**src/rtl/setpoint_pkg.sv**
```systemverilog
// rtl/setpoint_pkg.sv - shared state encoding and board-default limits for the setpoint editor
package setpoint_pkg;

    localparam int unsigned SP_W = 12;
    localparam int unsigned TO_W = 28;

    typedef enum logic [1:0] {
        ST_IDLE   = 2'b00,
        ST_EDIT_V = 2'b01,
        ST_EDIT_I = 2'b10
    } state_e;

    localparam logic [SP_W-1:0] DEF_V_MIN       = 12'd0;
    localparam logic [SP_W-1:0] DEF_V_MAX       = 12'd3000;
    localparam logic [SP_W-1:0] DEF_V_DEF       = 12'd500;
    localparam logic [SP_W-1:0] DEF_I_MIN       = 12'd0;
    localparam logic [SP_W-1:0] DEF_I_MAX       = 12'd2000;
    localparam logic [SP_W-1:0] DEF_I_DEF       = 12'd100;
    localparam logic [SP_W-1:0] DEF_STEP_FINE   = 12'd1;
    localparam logic [SP_W-1:0] DEF_STEP_COARSE = 12'd100;
    localparam logic [TO_W-1:0] DEF_TIMEOUT     = 28'd250_000_000;

endpackage

```
**src/rtl/setpoint_ctrl_sat_step.sv**
```systemverilog
// rtl/setpoint_ctrl_sat_step.sv - combinational saturating up/down step within [min,max]
module sat_step #(
    parameter int unsigned W = 12
) (
    input  logic [W-1:0] val_i,
    input  logic [W-1:0] step_i,
    input  logic [W-1:0] min_i,
    input  logic [W-1:0] max_i,
    input  logic         up_i,
    input  logic         dn_i,
    output logic [W-1:0] res_o
);

    logic [W:0] sum;
    logic [W:0] floor_thr;

    // One extra bit so neither val+step nor min+step can wrap before the compare.
    assign sum       = {1'b0, val_i} + {1'b0, step_i};
    assign floor_thr = {1'b0, min_i} + {1'b0, step_i};

    always_comb begin
        res_o = val_i;
        if (up_i && !dn_i) begin
            res_o = (sum > {1'b0, max_i}) ? max_i : sum[W-1:0];
        end else if (dn_i && !up_i) begin
            res_o = ({1'b0, val_i} < floor_thr) ? min_i : (val_i - step_i);
        end
    end

endmodule

```
**src/rtl/setpoint_ctrl.sv**
```systemverilog
// rtl/setpoint_ctrl.sv - key-driven voltage/current setpoint editor with timeout and commit strobe
module setpoint_ctrl
    import setpoint_pkg::*;
#(
    parameter int unsigned     W           = SP_W,
    parameter logic [W-1:0]    V_MIN       = DEF_V_MIN,
    parameter logic [W-1:0]    V_MAX       = DEF_V_MAX,
    parameter logic [W-1:0]    V_DEF       = DEF_V_DEF,
    parameter logic [W-1:0]    I_MIN       = DEF_I_MIN,
    parameter logic [W-1:0]    I_MAX       = DEF_I_MAX,
    parameter logic [W-1:0]    I_DEF       = DEF_I_DEF,
    parameter logic [W-1:0]    STEP_FINE   = DEF_STEP_FINE,
    parameter logic [W-1:0]    STEP_COARSE = DEF_STEP_COARSE,
    parameter logic [TO_W-1:0] TIMEOUT     = DEF_TIMEOUT
) (
    input  logic         clk,
    input  logic         rst_n,
    input  logic         key_set,
    input  logic         key_up,
    input  logic         key_down,
    input  logic         key_step,
    output logic [W-1:0] v_set,
    output logic [W-1:0] i_set,
    output logic [W-1:0] disp_val,
    output logic [1:0]   edit_sel,
    output logic         step_coarse,
    output logic         apply
);

    localparam logic [TO_W-1:0] TO_LAST = TIMEOUT - 28'd1;
    localparam logic [TO_W-1:0] TO_SAT  = {TO_W{1'b1}};

    state_e          state_q, state_d;
    logic [W-1:0]    v_set_q, v_set_d;
    logic [W-1:0]    i_set_q, i_set_d;
    logic [W-1:0]    v_sh_q, v_sh_d;
    logic [W-1:0]    i_sh_q, i_sh_d;
    logic [W-1:0]    disp_q, disp_d;
    logic            coarse_q, coarse_d;
    logic            apply_q, apply_d;
    logic [TO_W-1:0] cnt_q, cnt_d;

    logic [W-1:0] sat_val, sat_min, sat_max, sat_step_val, sat_res;
    logic         key_any;

    // Single stepper shared by both channels; the edit state picks its operand and bounds.
    assign sat_val      = (state_q == ST_EDIT_I) ? i_sh_q : v_sh_q;
    assign sat_min      = (state_q == ST_EDIT_I) ? I_MIN  : V_MIN;
    assign sat_max      = (state_q == ST_EDIT_I) ? I_MAX  : V_MAX;
    assign sat_step_val = coarse_q ? STEP_COARSE : STEP_FINE;
    assign key_any      = key_set | key_up | key_down | key_step;

    sat_step #(.W(W)) u_sat_step (
        .val_i  (sat_val),
        .step_i (sat_step_val),
        .min_i  (sat_min),
        .max_i  (sat_max),
        .up_i   (key_up),
        .dn_i   (key_down),
        .res_o  (sat_res)
    );

    always_comb begin
        state_d  = state_q;
        v_set_d  = v_set_q;
        i_set_d  = i_set_q;
        v_sh_d   = v_sh_q;
        i_sh_d   = i_sh_q;
        coarse_d = coarse_q;
        apply_d  = 1'b0;
        cnt_d    = cnt_q;
        disp_d   = disp_q;

        case (state_q)
            ST_IDLE: begin
                cnt_d = '0;
                if (key_set) begin
                    state_d = ST_EDIT_V;
                    v_sh_d  = v_set_q;
                    i_sh_d  = i_set_q;
                end
            end
            ST_EDIT_V, ST_EDIT_I: begin
                if (key_set) begin
                    cnt_d = '0;
                    if (state_q == ST_EDIT_V) begin
                        state_d = ST_EDIT_I;
                    end else begin
                        state_d = ST_IDLE;
                        v_set_d = v_sh_q;
                        i_set_d = i_sh_q;
                        apply_d = 1'b1;
                    end
                end else if (cnt_q == TO_LAST) begin
                    state_d  = ST_IDLE;
                    coarse_d = 1'b0;
                    cnt_d    = '0;
                end else begin
                    if (key_step) begin
                        coarse_d = ~coarse_q;
                    end
                    if (state_q == ST_EDIT_V) begin
                        v_sh_d = sat_res;
                    end else begin
                        i_sh_d = sat_res;
                    end
                    if (key_any) begin
                        cnt_d = '0;
                    end else if (cnt_q != TO_SAT) begin
                        cnt_d = cnt_q + 28'd1;
                    end
                end
            end
            default: begin
                state_d = ST_IDLE;
                cnt_d   = '0;
            end
        endcase

        // Display follows the state being entered so it lines up with edit_sel.
        case (state_d)
            ST_EDIT_V: disp_d = v_sh_d;
            ST_EDIT_I: disp_d = i_sh_d;
            default:   disp_d = v_set_d;
        endcase
    end

    always_ff @(posedge clk or negedge rst_n) begin
        if (!rst_n) begin
            state_q  <= ST_IDLE;
            v_set_q  <= V_DEF;
            i_set_q  <= I_DEF;
            v_sh_q   <= V_DEF;
            i_sh_q   <= I_DEF;
            disp_q   <= V_DEF;
            coarse_q <= 1'b0;
            apply_q  <= 1'b0;
            cnt_q    <= '0;
        end else begin
            state_q  <= state_d;
            v_set_q  <= v_set_d;
            i_set_q  <= i_set_d;
            v_sh_q   <= v_sh_d;
            i_sh_q   <= i_sh_d;
            disp_q   <= disp_d;
            coarse_q <= coarse_d;
            apply_q  <= apply_d;
            cnt_q    <= cnt_d;
        end
    end

    assign v_set       = v_set_q;
    assign i_set       = i_set_q;
    assign disp_val    = disp_q;
    assign edit_sel    = state_q;
    assign step_coarse = coarse_q;
    assign apply       = apply_q;

endmodule
```
**config.mk**
```make
export PLATFORM = asap7
export DESIGN_NAME = setpoint_ctrl
export DESIGN_NICKNAME = d
export VERILOG_FILES = /design/src/rtl/setpoint_pkg.sv /design/src/rtl/setpoint_ctrl_sat_step.sv /design/src/rtl/setpoint_ctrl.sv
export SDC_FILE = /design/constraint.sdc
export NUM_CORES = 1
export LEC_CHECK = 0
export BUFFER_PORTS_ARGS = -buffer_cell BUFx2_ASAP7_75t_R
export CAP_MARGIN = 20
export CELL_PAD_IN_SITES_DETAIL_PLACEMENT = 0
export CELL_PAD_IN_SITES_GLOBAL_PLACEMENT = 1
export CORE_ASPECT_RATIO = 0.8
export CORE_MARGIN = 2
export CORE_UTILIZATION = 51
export CORNER = BC
export CTS_CLUSTER_DIAMETER = 20
export DETAILED_ROUTE_END_ITERATION = 7
export PLACE_DENSITY = 0.95
export SETUP_SLACK_MARGIN = 20.0
export SYNTH_ARGS = -nofsm -noshare
export SYNTH_HDL_FRONTEND = slang
export SYNTH_SLANG_ARGS = --single-unit
```
**constraint.sdc**
```tcl
# times in ps, capacitances in fF
create_clock -name clk -period 1010 [get_ports clk]
set_clock_uncertainty 20 [all_clocks]
set_input_delay 202 -clock clk [delete_from_list [all_inputs] [get_ports clk]]
set_output_delay 202 -clock clk [all_outputs]
set_load 1 [all_outputs]
```
# After elaboration in Yosys (flattened, before gate mapping)

Cells that the tools add are included.

Register bits after elaboration: 92
Bits of input ports: 6
Output and inout port bits: 40

Add/sub/neg operators: 3
Magnitude comparators: 2
Equality and inequality tests: 7
Mux-type cells: 36
Bitwise operators: 6
Reductions and logical operators: 9

Operators with widths:

| kind                    | number |
|---|---|
| $mux W12                | 17 |
| $mux W28                | 5 |
| $pmux W12 S2            | 3 |
| $add A28 B1 Y28 const B | 1 |
| $eq A28 B28 Y1 const B  | 1 |
| $ne A28 B28 Y1 const B  | 1 |
| $add A12 B7 Y13         | 1 |
| $gt A13 B12 Y1          | 1 |
| $lt A12 B7 Y1           | 1 |
| $sub A12 B7 Y12         | 1 |
| $mux W2                 | 4 |
| $mux W7                 | 1 |
| $reduce_and A3 Y1       | 2 |
| $mux W1                 | 5 |
| $ne A5 B5 Y1 const B    | 1 |
| $eq A2 B1 Y1 const B    | 2 |
| $eq A2 B2 Y1 const B    | 2 |
| $pmux W2 S2             | 1 |
| $not A1 Y1              | 3 |
| $or A1 B1 Y1            | 3 |
| $logic_and A1 B1 Y1     | 2 |
| $logic_not A1 Y1        | 2 |
| $logic_not A2 Y1        | 1 |
| $reduce_bool A2 Y1      | 1 |
| $reduce_or A2 Y1        | 1 |

# Logic depth before layout (Yosys ltp)

Gate-level depths: netlist of the first run.

Depth in word-level cells: 11
Mapped depth: 15
Depth with buffers taken out: 13

# Cells and area by module

From an unflattened synthesis of the first run, not the netlist that was laid out.

Cell total of the unflattened synthesis: 926
Area total of the unflattened synthesis: 118.623 µm²

By module, submodules not included:

| module        | instances | cells each | area each (µm²) | sequential area each (µm²) |
|---|---|---|---|---|
| setpoint_ctrl | 1         | 471        | 68.701          | 34.875 |
| sat_step      | 1         | 455        | 49.922          | 0.000 |

# Worst setup path after synthesis of the first run

Ideal clock, no wire load.

Kind: input -> register
From: in key_up
To: reg cnt_q[13]
Setup time: 14.6 ps
Arrival time: 395.0 ps
Required time: 975.4 ps
Path slack: 580.3 ps
Stages on the path: 9
Cell sequence: BUFx2 > NOR2x1 > AND3x1 > AO21x2 > OR3x1 > OR2x2 > OR3x1 > XOR2x2 > AND2x2

Longest elaborated chain between the ends: 7

Ends and longest elaborated chain:

| element                       | line                 | text |
|---|---|---|
| start, declared               | setpoint_ctrl.sv:19  | `input logic key_up,` |
| $or A1 B1 Y1 (*) (3 in a row) | setpoint_ctrl.sv:51  | `assign key_any = key_set \| key_up \| key_down \| key_step;` |
| $mux W28                      | setpoint_ctrl.sv:107 | `if (key_any) begin` |
| $mux W28                      | setpoint_ctrl.sv:94  | `end else if (cnt_q == TO_LAST) begin` |
| $mux W28                      | setpoint_ctrl.sv:84  | `if (key_set) begin` |
| $mux W28                      | setpoint_ctrl.sv:74  | `case (state_q)` |
| end signal, assigned          | setpoint_ctrl.sv:148 | `cnt_q <= cnt_d;` |
| end, declared                 | setpoint_ctrl.sv:41  | `logic [TO_W-1:0] cnt_q, cnt_d;` |

Every way passes the cells marked *; elsewhere a longest branch is shown, timed or not.
A chain may end at the register's enable or synchronous reset.

# Worst setup path in the final report of the first run

From: reg state_q[1] (netlist: edit_sel[1])
To: reg cnt_q[13]

Longest elaborated chain between the ends: 3

Ends and longest elaborated chain:

| element                                                          | line                 | text |
|---|---|---|
| start, declared                                                  | setpoint_ctrl.sv:33  | `state_e state_q, state_d;` |
| start signal, assigned                                           | setpoint_ctrl.sv:140 | `state_q <= state_d;` |
| $eq A2 B2 Y1 / $eq A2 B1 Y1 (equally long branches)              | setpoint_ctrl.sv:74  |  |
| $reduce_or A2 Y1 (*)                                             | setpoint_ctrl.sv:74  |  |
| $ne A5 B5 Y1 (no source line) / $mux W28 (equally long branches) | n/a                  |  |

Marks and branches as above.

==> flow_summary.toml, run 1 <==
[logic_synthesis]
synth.avg_cell_area_um2 = 0.135
yosysUniqueCellTypes = 44
ys.flop_type = "DFFASRHQNx1"
yosys_warnings = 1
synth-seq-cells = 92
seq_area_frac_synth = 0.370
netlist_instances = 699
synth_top_area_frac = 0.370
yosysTopAreaCell = "DFFASRHQNx1"
syn_area_um2 = 94.4
synth_area_leaders = "DFFASRHQNx1 37%, AO21x1 5.2%, AND3x1 4.9%, NAND2x1 4.5%, OA21x2 4.2%"
async_flop_share = 1.00

[critical_path]
critPathLaunchType = "flip-flop"
cp_slowest_cell = "DFFASRHQNx1"
reg2reg_from = "edit_sel[1]"
crit_type = "reg2reg"
cp_num_buf_inv = 1
cp.required_ps = 1028
cp.arrival_ps = 617
cp-startpoint = "edit_sel[1]"
slowest_delay_ps = 101
worstPathCellList = "INVx6 -> NAND2x1 -> NAND2x1 -> AND3x2 -> AND3x1 -> AO21x2 -> OR3x1 -> OR2x2 -> OR3x1 -> XOR2x2 -> AND2x2"
cp_top_family = "simple AND/OR/NAND/NOR gates"
crit_fanout = 30
crit_path_end_kind = "flip-flop"

[clock_tree]
cts_setup_buffers = 0
post_cts_resized = 0
path_clk_slew_ps = 23
tritoncts = "done"
htree_levels = 3
cts_root_buf = "BUFx4"
numCtsBuffers = 9
holdBufCountCts = 0
clock_sinks = 92
worstSkewPairLatency_ps = 51
ctsLongestPathBuffers = 2

[hold_path]
hp-class = "reg2reg"
hold_path_startpoint = "i_set[11]"

[routing]
totalWireLength_um = 2290
num_vias = 7571
wl_per_cell_um = 2.54
dr.pass1.iters = 4
antenna_left = 0
via_per_inst = 8.41
drcViolationCount = 0
drt_iter0_drc = 278

[timing]
final_max_slew_viol_count = 0
period_share = 0.593
relSlewSlack = 0.365
finalCriticalPeriod_ps = 599
hold_viol = 0
worst_pin_slew_ps = 203
setup-violations-final = 0
finalSetupTns_ps = 0
max_freq_ghz = 1.67
rsz0062_at_grt = "no"

[global_routing]
grt_pass1_wl_um = 3510
grtUsageTotal = 0.0867
grt_max_degree = 51
overflow = 0
grt_pass1_vias = 6503

[floorplanning]
num_io_pins = 46
die_w_um = 19.2
die_h_um = 16.2
initial_core_util = 0.525
dieArea_um2 = 311
row_count = 44
core_area_um2 = 180

[power]
total_power_w = 0.000936
p_per_area_nw_per_um2 = 9060
vdd.ir_drop.worst_mv = 2.71
leakage_nw = 49.9

[final_layout]
area_growth_syn_to_layout_pct = 9.44
drive_above_1_share = 0.297
nets = 814
num_antenna_cells = 0
utilization = 0.575

[status]
status = "completed"

[flow_run]
max-cap-violations = 0

[place]
gp_congestion = 0.640
dp_hpwl_um = 1680
numPortBuffers = 45
[flip-flops by register name, summed over array words and instances, names as in the netlist]
register and flops:
edit_sel 2, i_set 12, cnt_q 28, v_set 12, v_sh_q 12, i_sh_q 12
step_coarse 1, apply 1, disp_val 12
[cell usage after synthesis, types with 11 or more instances]
library cell and instances:
BUFx2 35, AND2x2 33, AO221x1 23, NOR2x1 27, NAND2x1 49, XNOR2x2 11, AOI21x1 21, DFFASRHQNx1 92
OA211x2 26, OR3x1 32, AND3x1 53, INVx1 63, AO21x1 56, OA21x2 39, OR2x2 36
[power by group]
| part | internal, W | leakage (nW) | total (W) | switching [W] |
|---|---|---|---|---|
| combinational | 0.000286 | 38.2 | 0.000599 | 0.000313 |
| clock | 0.0000271 | 1.24 | 0.0000813 | 0.0000541 |
| sequential | 0.000192 | 10.5 | 0.000255 | 0.0000639 |
| total | 0.000505 | 49.9 | 0.000936 | 0.000431 |
[cell type report]
class                   count  area [um^2]
well taps                  88         2.57
multi-input cells         499         53.3
tie cells                  92         4.02
fillers                   938         76.3
inverters                  66         2.99
clock buffers               9        0.919
repair buffers             47         3.46
clock inverters             7         1.12
flip-flops and latches     92         34.9
[layer usage]
metal	track usage	part of all wire	routed length, um
M4	0.0326	0.15	345
M6	0	0.00087	2
M2	0.210	0.36	826
M7	0	0	0
M5	0.0160	0.018	42
M3	0.164	0.47	1070
[stage by stage]
step | cell area [um^2] | setup slack, ps | std cells | hold WS (ps)
5_1_grt | 103 | 405 | 900 | 21.6
4_1_cts | 103 | 429 | 900 | 19.8
3_3_place_gp | 101 | 384 | 884 | 19.2
2_1_floorplan | 98.4 | 580 | 790 | 17.9
6_report | 103 | 411 | 900 | 19.7
3_5_place_dp | 101 | 376 | 884 | 19.5
[worst paths after layout]
kind	endpoint	slack (ps)	cells after the start
setup / recovery	cnt_q[13]	411	11
hold / removal	i_set[11]	20	1
setup reg to reg	cnt_q[13]	411	11
hold reg to reg	i_set[11]	20	1
max in group asynchronous	disp_val[8]	654	2
min in group asynchronous	disp_val[1]	153	1
[layout by cell type (no fill, tap or decap), types with 10 or more instances in the layout]
master,count
AND2x2,33
AND3x1,53
AO21x1,56
AO221x1,23
AOI21x1,21
BUFx2,45
DFFASRHQNx1,92
INVx1,63
NAND2x1,49
NOR2x1,27
OA211x2,26
OA21x2,39
OAI21x1,10
OR2x2,36
OR3x1,32
TIEHIx1,92
XNOR2x2,11
[logic make-up after synthesis]
group / synth area share
flops: 0.370
other cells: 0.000463
xor+xnor: 0.0289
simple gates: 0.247
fa+ha+maj: 0.00216
compound gates: 0.288
buf+inv: 0.0649
Power figures use the tool's default switching activity.
==> run 2, diff against run 1 <==
--- a/config.mk
+++ b/config.mk
@@ -11,11 +11,11 @@
 export CELL_PAD_IN_SITES_GLOBAL_PLACEMENT = 1
 export CORE_ASPECT_RATIO = 0.8
 export CORE_MARGIN = 2
-export CORE_UTILIZATION = 51
+export CORE_UTILIZATION = 45
 export CORNER = BC
 export CTS_CLUSTER_DIAMETER = 20
 export DETAILED_ROUTE_END_ITERATION = 7
-export PLACE_DENSITY = 0.95
+export PLACE_DENSITY = 0.9
 export SETUP_SLACK_MARGIN = 20.0
 export SYNTH_ARGS = -nofsm -noshare
 export SYNTH_HDL_FRONTEND = slang
==> constraint.sdc (replaced) <==
# times in ps, capacitances in fF
create_clock -name clk -period 515 [get_ports clk]
set_clock_uncertainty 20 [all_clocks]
set_input_delay 103 -clock clk [delete_from_list [all_inputs] [get_ports clk]]
set_output_delay 103 -clock clk [all_outputs]
set_load 1 [all_outputs]
==> run 2 against run 1 <==
Net effect:
- worst hold slack worse by 0.078 ps
- non-clock buffer count is 8 higher
- global-route usage down 0.73 points
- critical path depth stayed put
- sequential power is 89% higher
- die area grew 10%
- cell count increased by 1.6%
- sequential cell count is the same
- utilization shrank 6.6 points
- critical path type unchanged
- critical endpoint is now i_sh_q[1]
==> flow_summary.toml, run 2 (synthesis results as in run 1) <==
[place]
gp_congestion = 0.617
placed_area_um2 = 102
dp_hpwl_um = 1670
numPortBuffers = 45

[critical_path]
cp_slowest_cell = "DFFASRHQNx1"
cp_num_buf_inv = 1
slowest_delay_ps = 65
crit_type = "reg2reg"
cp_top_family = "compound AO/OA/AOI/OAI gates"
crit_fanout = 30
worstPathCellList = "BUFx3 -> AND2x2 -> AO221x1 -> OR3x1 -> OA211x2 -> OR2x2 -> AO221x2 -> OA21x2 -> AO32x1 -> OA211x2 -> AO221x2"
cp.arrival_ps = 466
crit_path_end_kind = "flip-flop"
critPathLaunchType = "flip-flop"
cp.required_ps = 541

[final_layout]
fillCellCount = 1086
num_antenna_cells = 0
area_growth_syn_to_layout_pct = 10.1
largest_reg_flops = 28
regMostFlops = "cnt_q"
drive_above_1_share = 0.304
final_cell_mix = "92 x DFFASRHQNx1, 92 x TIEHIx1, 63 x INVx1"
nets = 822
fin_area_um2 = 104

[routing]
drcViolationCount = 0
antenna_left = 0
dr.pass1.iters = 4
drt_iter0_drc = 347
wl_per_cell_um = 2.48
totalWireLength_um = 2270
via_per_inst = 8.11
num_vias = 7416

[power]
leakage_nw = 50.6
vdd.ir_drop.worst_mv = 6.32
p_per_area_nw_per_um2 = 17600

[floorplanning]
num_io_pins = 46
row_count = 47
initial_core_util = 0.462
core_area_um2 = 204
die_w_um = 20.2
dieArea_um2 = 342
die_h_um = 17.0

[timing]
hold_viol = 0
setup-violations-final = 0
worst_pin_slew_ps = 246
finalCriticalPeriod_ps = 440
rsz0062_at_grt = "no"
final_max_slew_viol_count = 0
period_share = 0.855
max_freq_ghz = 2.27
finalSetupTns_ps = 0
relSlewSlack = 0.230

[global_routing]
grt_max_degree = 61
grt_pass1_vias = 6374
grtUsageTotal = 0.0794
grt_pass1_wl_um = 3520
overflow = 0

[clock_tree]
path_clk_slew_ps = 25
worstSkewPairLatency_ps = 52
htree_levels = 3
clock_sinks = 92
post_cts_resized = 0
ctsLongestPathBuffers = 2
tritoncts = "done"
cts_setup_buffers = 0
holdBufCountCts = 0
numCtsBuffers = 9
cts_root_buf = "BUFx4"

[flow_run]
max-cap-violations = 0

[hold_path]
hp-class = "reg2reg"

[status]
status = "completed"
[run 2: final timing paths]
path | startpoint | end | slack (ps) | cells past startpoint
max | edit_sel[0] | i_sh_q[1] | 75 | 11
min | i_set[11] | i_set[11] | 20 | 1
max reg2reg | edit_sel[0] | i_sh_q[1] | 75 | 11
min reg2reg | i_set[11] | i_set[11] | 20 | 1
max in group asynchronous | rst_n | edit_sel[0] | 282 | 2
min in group asynchronous | rst_n | i_set[1] | 73 | 1
[run 2: worst register-to-register path: cells and delay by family, from the launching register on]
kind / cells / stage delay, ps
flip-flops: 1 / 65
AND/OR/NAND/NOR: 3 / 111
AO/OA/AOI/OAI: 7 / 205
buffers and inverters: 1 / 36
[run 2: metal layers]
| layer | routed length, um | GRT usage |
|---|---|---|
| M7 | 0 | 0 |
| M6 | 0 | 0 |
| M5 | 43 | 0.0155 |
| M4 | 329 | 0.0332 |
| M3 | 999 | 0.138 |
| M2 | 897 | 0.202 |
[run 2: cell type report]
cell class / instances / area [um^2] / area share
well taps: 94 / 2.74 / 0.0264
clock buffers: 9 / 0.919 / 0.00884
inverters: 66 / 2.99 / 0.0288
repair buffers: 55 / 4.16 / 0.0400
multi-input cells: 499 / 53.3 / 0.513
clock inverters: 7 / 0.875 / 0.00842
tie cells: 92 / 4.02 / 0.0387
flip-flops and latches: 92 / 34.9 / 0.336
[run 2: power breakdown]
| group | internal, W | switching, W |
|---|---|---|
| Clock | 0.0000525 | 0.000103 |
| Sequential | 0.000376 | 0.000107 |
| Combinational | 0.000561 | 0.000629 |
[run 2: through the flow]
step                hold WS, ps  total power [W]   util  cells  worst slack, ps
floorplan                  17.9          0.00149      -    790              150
global placement           19.0          0.00166  0.500    898             94.5
detailed placement         19.3          0.00167  0.500    898             91.5
CTS                        19.8          0.00182  0.509    914             88.2
global route               21.9          0.00189  0.509    914             66.5
finish                     19.7          0.00183  0.509    914             74.7
==> run 3, diff against run 2 <==
--- a/config.mk
+++ b/config.mk
@@ -9,13 +9,12 @@
 export CAP_MARGIN = 20
 export CELL_PAD_IN_SITES_DETAIL_PLACEMENT = 0
 export CELL_PAD_IN_SITES_GLOBAL_PLACEMENT = 1
-export CORE_ASPECT_RATIO = 0.8
 export CORE_MARGIN = 2
-export CORE_UTILIZATION = 45
+export CORE_UTILIZATION = 51
 export CORNER = BC
 export CTS_CLUSTER_DIAMETER = 20
 export DETAILED_ROUTE_END_ITERATION = 7
-export PLACE_DENSITY = 0.9
+export PLACE_DENSITY = 0.95
 export SETUP_SLACK_MARGIN = 20.0
 export SYNTH_ARGS = -nofsm -noshare
 export SYNTH_HDL_FRONTEND = slang
==> constraint.sdc (replaced) <==
# times in ps, capacitances in fF
create_clock -name clk -period 510 [get_ports clk]
set_clock_uncertainty 20 [all_clocks]
set_input_delay 102 -clock clk [delete_from_list [all_inputs] [get_ports clk]]
set_output_delay 102 -clock clk [all_outputs]
set_load 1 [all_outputs]
==> run 3 against run 2 <==
Net effect:
- maximum frequency is 0.55% higher
- largest cell class unchanged
- cell area is 0.39% higher
- total power is 1.2% higher
==> flow_summary.toml, run 3 (synthesis results as in run 1) <==
[clock_tree]
tritoncts = "done"
path_clk_slew_ps = 22
cts_setup_buffers = 0
numCtsBuffers = 9
htree_levels = 3
worstSkewPairLatency_ps = 51
cts_root_buf = "BUFx4"
clock_sinks = 92
post_cts_resized = 0
holdBufCountCts = 0
ctsLongestPathBuffers = 2

[timing]
rsz0062_at_grt = "no"
finalCriticalPeriod_ps = 438
setup-violations-final = 0
final_max_slew_viol_count = 0
relSlewSlack = 0.236
hold_viol = 0
max_freq_ghz = 2.28
finalSetupTns_ps = 0
holdWs_ps = 19.8
worst_pin_slew_ps = 245
period_share = 0.859

[power]
p_int_w = 0.00101
total_power_w = 0.00185
combPwrFrac = 0.642
sw_frac_of_total = 0.454
p_sw_w = 0.000839
seqPwrFrac = 0.268
clock_power_share = 0.090
vdd.ir_drop.worst_mv = 4.89
p_per_area_nw_per_um2 = 17700
leakage_nw = 50.8

[hold_path]
hp-class = "reg2reg"

[final_layout]
fillCellCount = 916
num_antenna_cells = 0
final_cell_mix = "92 x DFFASRHQNx1, 92 x TIEHIx1, 63 x INVx1"
area_growth_syn_to_layout_pct = 10.5
nets = 824
regMostFlops = "cnt_q"
drive_above_1_share = 0.305
largest_reg_flops = 28

[global_routing]
grt_pass1_vias = 6572
grtUsageTotal = 0.0860
grt_pass1_wl_um = 3440
grt_max_degree = 52
overflow = 0

[routing]
antenna_left = 0
totalWireLength_um = 2220
num_vias = 7409
wl_per_cell_um = 2.41
drcViolationCount = 0
drt_iter0_drc = 211
dr.pass1.iters = 4
via_per_inst = 8.05

[flow_run]
max-cap-violations = 0

[place]
gp_congestion = 0.644
dp_hpwl_um = 1640
numPortBuffers = 45

[critical_path]
slowest_delay_ps = 77
cp_num_buf_inv = 0
cp.arrival_ps = 455
worstPathCellList = "NAND2x1 -> NAND2x1 -> AND3x2 -> AND3x1 -> AO21x2 -> OR3x1 -> OR2x2 -> OR3x1 -> XOR2x2 -> AND2x2"
cp_top_family = "simple AND/OR/NAND/NOR gates"
crit_path_end_kind = "flip-flop"
cp.required_ps = 527
critPathLaunchType = "flip-flop"
crit_fanout = 16
cp_slowest_cell = "DFFASRHQNx1"
crit_type = "reg2reg"

[floorplanning]
die_h_um = 17.6
row_count = 49
dieArea_um2 = 310
num_io_pins = 46
initial_core_util = 0.528
die_w_um = 17.6
core_area_um2 = 179

[status]
status = "completed"
[run 3: power by group through the flow]
stage               logic [W]  registers (W)  clock network [W]
floorplan             0.00104       0.000461                  0
global placement      0.00117       0.000499                  0
detailed placement    0.00118       0.000502                  0
CTS                   0.00118       0.000494           0.000168
global route          0.00123       0.000501           0.000176
finish                0.00119       0.000495           0.000167
[run 3: through the flow]
stage	util	worst slack, ps	instance area (um^2)	cells
global route	0.584	64.2	104	920
CTS	0.584	80.6	104	920
floorplan	-	145	98.4	790
global placement	0.573	90.0	102	904
detailed placement	0.573	84.5	102	904
finish	0.584	72.1	104	920
[run 3: path summary, 6_finish.rpt]
check / start / to / slack (ps) / cells past startpoint
hold / removal: cnt_q[15] / cnt_q[15] / 20 / 1
min in group asynchronous: rst_n / i_set[0] / 62 / 1
hold reg to reg: cnt_q[15] / cnt_q[15] / 20 / 1
setup / recovery: edit_sel[0] / cnt_q[13] / 72 / 10
max in group asynchronous: rst_n / cnt_q[22] / 294 / 2
setup reg to reg: edit_sel[0] / cnt_q[13] / 72 / 10
[run 3: layout make-up]
| class | instances | area, um^2 | share of cell area |
|---|---|---|---|
| multi-input cells | 499 | 53.3 | 0.511 |
| flip-flops and latches | 92 | 34.9 | 0.334 |
| repair buffers | 57 | 4.33 | 0.0415 |
| tie cells | 92 | 4.02 | 0.0386 |
| inverters | 66 | 2.99 | 0.0287 |
| well taps | 98 | 2.86 | 0.0274 |
| clock buffers | 10 | 1.15 | 0.0110 |
| clock inverters | 6 | 0.758 | 0.00727 |
[run 3: worst reg2reg max path, stage by stage (launching register included)]
cell         delay (ps)
DFFASRHQNx1          77
NAND2x1              68
NAND2x1              38
AND3x2               33
AND3x1               28
AO21x2               31
OR3x1                32
OR2x2                25
OR3x1                30
XOR2x2               28
AND2x2               14
[run 3: metal layers]
| layer | up-vias | wire (um) | track usage |
|---|---|---|---|
| M1 | 2639 | - | - |
| M2 | 4059 | 758 | 0.203 |
| M3 | 648 | 1080 | 0.169 |
| M4 | 61 | 305 | 0.0237 |
| M5 | 2 | 68 | 0.0236 |
| M6 | 0 | 6 | 0 |
| M7 | - | 0 | 0 |
